### src/rtl/tx_cmd_sched.sv
// UART command parser and burst scheduler: decodes framed commands from the MCU,
// programs pattern/burst length, runs bit-counted bursts and answers ACK/NAK.
module tx_cmd_sched #(
   parameter logic [7:0]  DEFAULT_PATTERN = 8'hAA,
   parameter logic [31:0] DEFAULT_COUNT   = 32'd9_000_000,
   parameter int unsigned TIMEOUT_CYC     = 250000
) (
   input  logic        clk,
   input  logic        rst,
   input  logic        from_uart_valid,
   input  logic [7:0]  from_uart_data,
   output logic [7:0]  to_uart_data,
   output logic        to_uart_valid,
   input  logic        to_uart_ready,
   input  logic        bit_tick,
   output logic [7:0]  reg_data,
   output logic [31:0] max_tx_count,
   output logic        tx_enable,
   output logic        max_tx_flag,
   output logic        busy
);

   localparam logic [7:0] SYNC_BYTE   = 8'hA5;
   localparam logic [7:0] ACK_BYTE    = 8'h06;
   localparam logic [7:0] NAK_BYTE    = 8'h15;
   localparam logic [7:0] CMD_PATTERN = 8'h01;
   localparam logic [7:0] CMD_COUNT   = 8'h02;
   localparam logic [7:0] CMD_START   = 8'h03;
   localparam logic [7:0] CMD_STOP    = 8'h04;

   localparam int unsigned TW = (TIMEOUT_CYC < 2) ? 1 : $clog2(TIMEOUT_CYC + 1);
   localparam logic [TW-1:0] TMO_LAST = TW'(TIMEOUT_CYC - 1);

   typedef enum logic [2:0] {
      S_HUNT,
      S_CMD,
      S_DATA,
      S_CHK,
      S_EXEC,
      S_RESP
   } state_t;

   state_t        state;
   logic [7:0]    cmd;
   logic [31:0]   data_sr;
   logic [7:0]    chk_acc;
   logic [1:0]    idx;
   logic          nak_force;
   logic [TW-1:0] tmo_cnt;
   logic [31:0]   tx_bit_cnt;
   logic          exec_ack;

   always_comb begin
      exec_ack = 1'b0;
      if (!nak_force) begin
         case (cmd)
            CMD_PATTERN: exec_ack = 1'b1;
            CMD_COUNT:   exec_ack = !tx_enable;
            CMD_START:   exec_ack = (max_tx_count != '0);
            CMD_STOP:    exec_ack = 1'b1;
            default:     exec_ack = 1'b0;
         endcase
      end
   end

   always_ff @(posedge clk or negedge rst) begin
      if (!rst) begin
         state         <= S_HUNT;
         cmd           <= '0;
         data_sr       <= '0;
         chk_acc       <= '0;
         idx           <= '0;
         nak_force     <= 1'b0;
         tmo_cnt       <= '0;
         tx_bit_cnt    <= '0;
         reg_data      <= DEFAULT_PATTERN;
         max_tx_count  <= DEFAULT_COUNT;
         tx_enable     <= 1'b0;
         max_tx_flag   <= 1'b0;
         to_uart_valid <= 1'b0;
         to_uart_data  <= '0;
         busy          <= 1'b0;
      end else begin
         // Burst counting first so that a START/STOP executing on the final tick overrides it.
         if (bit_tick && tx_enable) begin
            if (tx_bit_cnt == max_tx_count - 32'd1) begin
               tx_enable   <= 1'b0;
               max_tx_flag <= 1'b1;
               tx_bit_cnt  <= '0;
            end else begin
               tx_bit_cnt <= tx_bit_cnt + 32'd1;
            end
         end

         case (state)
            S_HUNT: begin
               if (from_uart_valid && from_uart_data == SYNC_BYTE) begin
                  state   <= S_CMD;
                  busy    <= 1'b1;
                  tmo_cnt <= '0;
               end
            end

            S_CMD, S_DATA, S_CHK: begin
               if (from_uart_valid) begin
                  tmo_cnt <= '0;
                  case (state)
                     S_CMD: begin
                        cmd       <= from_uart_data;
                        chk_acc   <= from_uart_data;
                        idx       <= '0;
                        nak_force <= 1'b0;
                        state     <= S_DATA;
                     end
                     S_DATA: begin
                        data_sr <= {data_sr[23:0], from_uart_data};
                        chk_acc <= chk_acc ^ from_uart_data;
                        idx     <= idx + 2'd1;
                        if (idx == 2'd3) state <= S_CHK;
                     end
                     default: begin
                        nak_force <= (from_uart_data != chk_acc);
                        state     <= S_EXEC;
                     end
                  endcase
               end else if (tmo_cnt == TMO_LAST) begin
                  state <= S_HUNT;
                  busy  <= 1'b0;
               end else begin
                  tmo_cnt <= tmo_cnt + TW'(1);
               end
            end

            S_EXEC: begin
               to_uart_data  <= exec_ack ? ACK_BYTE : NAK_BYTE;
               to_uart_valid <= 1'b1;
               state         <= S_RESP;
               if (exec_ack) begin
                  case (cmd)
                     CMD_PATTERN: reg_data <= data_sr[7:0];
                     CMD_COUNT:   max_tx_count <= data_sr;
                     CMD_START: begin
                        tx_bit_cnt  <= '0;
                        tx_enable   <= 1'b1;
                        max_tx_flag <= 1'b0;
                     end
                     CMD_STOP:    tx_enable <= 1'b0;
                     default: ;
                  endcase
               end
            end

            S_RESP: begin
               if (to_uart_ready) begin
                  to_uart_valid <= 1'b0;
                  state         <= S_HUNT;
                  busy          <= 1'b0;
               end
            end

            default: begin
               state <= S_HUNT;
               busy  <= 1'b0;
            end
         endcase
      end
   end

endmodule

### config.mk
export PLATFORM = asap7
export DESIGN_NAME = tx_cmd_sched
export DESIGN_NICKNAME = d
export VERILOG_FILES = /design/src/rtl/tx_cmd_sched.sv
export SDC_FILE = /design/constraint.sdc
export NUM_CORES = 1
export LEC_CHECK = 0
export BUFFER_PORTS_ARGS = -buffer_cell BUFx2_ASAP7_75t_R
export CAP_MARGIN = 20
export CELL_PAD_IN_SITES_DETAIL_PLACEMENT = 0
export CELL_PAD_IN_SITES_GLOBAL_PLACEMENT = 1
export CORE_MARGIN = 1
export CORE_UTILIZATION = 25
export CORNER = BC
export CTS_BUF_LIST = BUFx8_ASAP7_75t_R BUFx16f_ASAP7_75t_R
export DETAILED_ROUTE_END_ITERATION = 8
export PLACE_DENSITY = 0.55
export SLEW_MARGIN = 20
export SYNTH_ARGS = -nofsm -noshare
export SYNTH_HDL_FRONTEND = slang
export SYNTH_SLANG_ARGS = --single-unit
### constraint.sdc
# times in ps, capacitances in fF
create_clock -name clk -period 740 [get_ports clk]
set_clock_uncertainty 20 [all_clocks]
set_input_delay 111 -clock clk [delete_from_list [all_inputs] [get_ports clk]]
set_output_delay 111 -clock clk [all_outputs]
set_load 0.5 [all_outputs]
Word-level counts from Yosys, hierarchy flattened
Index checks and enable logic that the tools add are counted.
W data, S select, Z words.
{"block": "word_totals", "register_bits": 156, "word_cells": 101}
{"block": "op_classes", "addsub": 4, "n_eq_ne": 21, "mux": 38, "bitwise_logic": 3, "reduce_logical": 20}
{"operator": "$mux W32", "count": 5}
{"operator": "$mux W18", "count": 3}
{"operator": "$pmux W18 S2", "count": 1}
{"operator": "$add A32 B1 Y32 const B", "count": 1}
{"operator": "$eq A32 B32 Y1", "count": 1}
{"operator": "$reduce_bool A32 Y1", "count": 1}
{"operator": "$sub A32 B1 Y32 const B", "count": 1}
{"operator": "$reduce_and A3 Y1", "count": 7}
{"operator": "$add A18 B1 Y18 const B", "count": 1}
{"operator": "$eq A18 B18 Y1 const B", "count": 1}
{"operator": "$eq A8 B2 Y1 const B", "count": 2}
{"operator": "$pmux W8 S2", "count": 1}
{"operator": "$mux W3", "count": 5}
{"operator": "$mux W1", "count": 14}
{"operator": "$pmux W3 S4", "count": 1}
{"operator": "$eq A8 B1 Y1 const B", "count": 1}
{"operator": "$eq A8 B3 Y1 const B", "count": 1}
{"operator": "$eq A8 B8 Y1 const B", "count": 1}
{"operator": "$ne A2 B2 Y1 const B", "count": 4}
{"operator": "$ne A8 B8 Y1", "count": 1}
{"operator": "$xor A8 B8 Y8", "count": 1}
{"operator": "$eq A3 B2 Y1 const B", "count": 2}
{"operator": "$eq A3 B3 Y1 const B", "count": 2}
{"operator": "$ne A3 B3 Y1 const B", "count": 2}
{"operator": "other kinds (20)", "count": 26}

Logic depth before layout (Yosys ltp)
{"block": "depth", "depth_word": 7, "depth_mapped": 11, "ltp_nobuf": 8}

Worst setup path after synthesis
No wires, ideal clock.
{"block": "synth_timing", "kind": "input to register", "start": "in bit_tick", "end": "reg tx_bit_cnt[29]", "arrival_ps": 357.5, "required_ps": 705.2, "setup_slack_ps": 347.7, "path_stages": 10, "path_cell_list": "INVx1 -> OR5x1 -> OR3x1 -> BUFx2 -> OR5x1 -> OR4x1 -> BUFx2 -> OR4x1 -> XOR2x2 -> AND3x2"}
{"block": "synth_between", "elab_chain_cells": 5}
{"item": "start: declaration", "line": "15", "source": "input logic bit_tick,"}
{"item": "$logic_and A1 B1 Y1 (*)", "line": "85", "source": "if (bit_tick && tx_enable) begin"}
{"item": "$mux W32 (*)", "line": "85"}
{"item": "$mux W32", "line": "139", "source": "case (cmd)"}
{"item": "$mux W32", "line": "138", "source": "if (exec_ack) begin"}
{"item": "$mux W32 (*)", "line": "95", "source": "case (state)"}
{"item": "end signal: assignment", "line": "91", "source": "tx_bit_cnt <= tx_bit_cnt + 32'd1;"}
{"item": "end: declaration", "line": "50", "source": "logic [31:0] tx_bit_cnt;"}
Every way passes the cells marked *; elsewhere a longest branch is shown, timed or not.
A chain may end at the register's enable or synchronous reset.

Final worst setup path
{"block": "layout_timing", "start": "reg max_tx_count[0]", "end": "reg tx_bit_cnt[6]"}
{"block": "layout_between", "elab_chain_cells": 7}
{"item": "start: declaration", "line": "17", "source": "output logic [31:0] max_tx_count,"}
{"item": "start signal: assignment", "line": "141", "source": "CMD_COUNT: max_tx_count <= data_sr;"}
{"item": "$sub A32 B1 Y32", "line": "86", "source": "if (tx_bit_cnt == max_tx_count - 32'd1) begin"}
{"item": "$eq A32 B32 Y1", "line": "86"}
{"item": "$mux W32", "line": "86"}
{"item": "$mux W32", "line": "85"}
{"item": "$mux W32", "line": "139"}
{"item": "$mux W32", "line": "138"}
{"item": "$mux W32 (*)", "line": "95"}
Marks and branches as above.

==> qor_table.md <==
| Item | Value |
| --- | --- |
| Status | complete, no violations |
| Area share of the largest cell type after synthesis | 42.7% |
| Area of the die | 633 µm² |
| Crit path setup slack, layout | 351 ps |
| Final sum of negative setup slack | 0 ps |
| Clock-pin slew on the worst setup and hold paths | 12 ps |
| Seq cells post-synth | 151 |
| Pin count of the biggest net entering global routing | 118 |
| End point of the most critical hold path | data_sr[28] |
| Reg-to-reg setup timing slack | 351 ps |
| Number of different library cells in the post-synthesis netlist | 37 |
| Final-layout worst hold slack | 19.1 ps |
| H-tree depth | 4 |
| Final period util | 52.6% |
| Synth Area per Inst | 0.145 µm² |
| Endpoint of the worst register-to-register path | tx_bit_cnt[6] |
| Global-route wire length before repair | 4730 µm |
| Average wire length per cell after detail routing | 2.43 µm |
| Worst-skew pair later-pin latency | 61 ps |
| Critical path launch point | max_tx_count[0] |
| Pleak | 80.3 nW |
| Drt initial violations | 179 |
| Clock period minus worst slack | 389 ps |
| Count of antenna-violating nets left after detailed routing | 0 |
| # resized after CTS | 0 |
| DRC viols | 0 |
| Type of the worst setup path | flop to flop |
| Timing-limited maximum frequency | 2.57 GHz |
| FF-to-FF path depth | 8 |
| Total track usage | 5.96% |
| Setup crit end kind | flop |
| Largest fanout of any net on the critical path | 32 |
| Library cell occupying the most area in the post-synthesis netlist | DFFASRHQNx1 |
| Detail-routed via count per cell | 7.16 |
| Share of cells above drive strength 1 | 26.3% |
| Sink count of the clock tree | 151 |
| Count leader, synth | DFFASRHQNx1 |
| Slew HR | 46.8% |
| Final max-slew violation count | 0 |
| Global route total overflow | 0 |
| Ys flop type | DFFASRHQNx1 |
| CORE AREA | 530 µm² |
| Final number of setup-violating endpoints | 0 |
| Detailed Routing Iterations Pass 1 | 3 |
| Via count | 9,144 |
| Detailed-route wire length | 3110 µm |
| Share of flip-flops with an asynchronous set or reset after synthesis | 100% |
| Number of hold-repair buffers added at the cts stage | 0 |
| Maximum clock path buffer count | 2 |
| Start point of the worst hold path | data_sr[28] |
| Max-cap viol count | 0 |
| Final HPWL DP | 2280 µm |
| Reg-to-reg critical path startpoint | max_tx_count[0] |
| Net count, final | 1,109 |
| Total power draw | 1.41 mW |
| Power density of the placed cells | 9260 nW/µm² |
| Initial cell density of the core | 25.3% |
| FP Rows | 85 |
| Part of the Yosys area used for sequential elements | 42.7% |
| Cell Area, Synth | 134 µm² |
| Unrepaired setup endpoints after global routing | no |
| Overall die height | 25.2 µm |
| Required time at the worst-slack endpoint | 764 ps |
| Post-placement worst setup slack | 307 ps |
| Worst-case vdd ir drop | 2.21 mV |
| Top cell types by occurrence after synthesis | DFFASRHQNx1 (151), AND3x1 (94), INVx1 (82) |
| Synthesis Warnings | 1 |
| Total setup buffers inserted after CTS | 0 |
| Number of buffers created by CTS | 17 |
| Horizontal extent of the die | 25.2 µm |
| Count of mapped cells out of synthesis | 924 |
| Final Hold Viols | 0 |
| Arrival time worst endpoint | 413 ps |
| Post-layout instance area | 152 µm² |
| Number of global-route vias before repair | 8,314 |
| Startpoint Class | flop |
| Hold Path Depth | 1 |
| Worst hold path class | flop to flop |
| Clock Root Buffer | BUFx8 |
| Measured slew at the worst slew-check pin | 170 ps |
| Count of input and output buffers | 60 |
| Total inserted antenna cells | 0 |
| Leading post-synthesis cells by cell area | DFFASRHQNx1 (43%), AND3x1 (6.1%), AOI21x1 (5.2%) |
| TritonCTS clock tree | built |
| Number of top-level pins | 65 |
| Layout fillers | 2,463 |
| Dpl cell area | 145 µm² |
| Area growth from synthesis to final layout | 13.7% |
| Final weighted congestion in routability-driven placement | 0.548 |
[layer usage]
layer  share of wire [%]  wire length, µm  global-route usage, %
M7                     0                0                      0
M6                     0                0                      0
M5                   2.0               61                   1.29
M4                   4.0              125                   1.48
M3                    52             1610                   12.4
M2                    42             1310                   13.7
[where the power goes]
part / internal (mW) / leakage [nW] / total, mW / switching [mW]
Combinational: 0.313 / 57.7 / 0.580 / 0.268
Clock: 0.221 / 6.22 / 0.368 / 0.147
Sequential: 0.354 / 16.4 / 0.463 / 0.109
[state kept, by name, summed over array words and instances, names as in the netlist]
signal and count:
busy 1, chk_acc 8, cmd 8, data_sr 32
idx 2, max_tx_count 32, max_tx_flag 1, nak_force 1
reg_data 8, state 3, tmo_cnt 18, to_uart_data 3
to_uart_valid 1, tx_bit_cnt 32, tx_enable 1
[cells in the final DEF (no fill, tap or decap), types with 7 or more instances in the layout]
| cell | Yosys | layout |
|---|---|---|
| AND4x1 | 25 | 25 |
| AND4x2 | 16 | 16 |
| AO21x1 | 46 | 46 |
| AND5x1 | 13 | 13 |
| INVx1 | 82 | 83 |
| DFFASRHQNx1 | 151 | 151 |
| BUFx16f | 0 | 18 |
| AND3x2 | 20 | 20 |
| NAND2x1 | 45 | 45 |
| AND3x1 | 94 | 94 |
| OA21x2 | 38 | 38 |
| NOR2x1 | 29 | 29 |
| TIEHIx1 | 1 | 151 |
| AOI21x1 | 60 | 60 |
| NAND3x1 | 7 | 7 |
| XNOR2x2 | 43 | 43 |
| OR2x2 | 16 | 16 |
| BUFx2 | 55 | 59 |
| OR4x1 | 22 | 22 |
| XOR2x2 | 36 | 36 |
| AND2x2 | 14 | 14 |
| OR3x1 | 37 | 37 |
| OR5x1 | 7 | 7 |
| OAI21x1 | 29 | 29 |
[stage by stage]
stage | instances | util [%]
6_report | 1277 | 28.7
5_1_grt | 1277 | 28.7
4_1_cts | 1275 | 28.6
3_5_place_dp | 1245 | 27.4
3_3_place_gp | 1243 | 27.3
2_1_floorplan | 1077 | -
[cell families after synthesis]
logic type | count (synthesis) | share of synthesized area [%]
AOI/OAI and AO/OA | 187 | 14.9
adders and majority gates | 1 | 0.0979
xor gates and xnor gates | 80 | 9.58
buffers and inverters | 149 | 6.76
and+or+nand+nor | 354 | 25.9
other | 2 | 0.0653
DFF | 151 | 42.7
[worst max-delay path, cell delays in order (launching register included)]
cell	delay (ps)
DFFASRHQNx1	69
AND4x2	46
AND3x1	43
AND5x1	34
XNOR2x2	27
AND3x1	13
NAND3x1	12
OR5x2	44
AND4x2	41
[layout make-up]
type	count	area [µm²]	share of cell area, %
clock buffer	18	5.48	3.60
clock inverter	12	0.977	0.641
inverter	82	3.59	2.35
multi-input combinational	622	67.7	44.4
sequential	151	57.2	37.6
tap	170	4.96	3.25
tie	155	6.78	4.45
timing repair buffer	67	5.70	3.74
[how the worst max path moves through the flow]
| stage | to | slack (ps) | depth (start not counted) |
|---|---|---|---|
| finish | tx_bit_cnt[6] | 351 | 8 |
| global route | tx_bit_cnt[6] | 344 | 8 |
| CTS | max_tx_count[28] | 357 | 7 |
| detailed placement | tx_bit_cnt[31] | 307 | 9 |
| global placement | tx_bit_cnt[31] | 311 | 9 |
| floorplan | tx_bit_cnt[29] | 348 | 10 |
No activity file was read; power rests on OpenSTA's default activity.
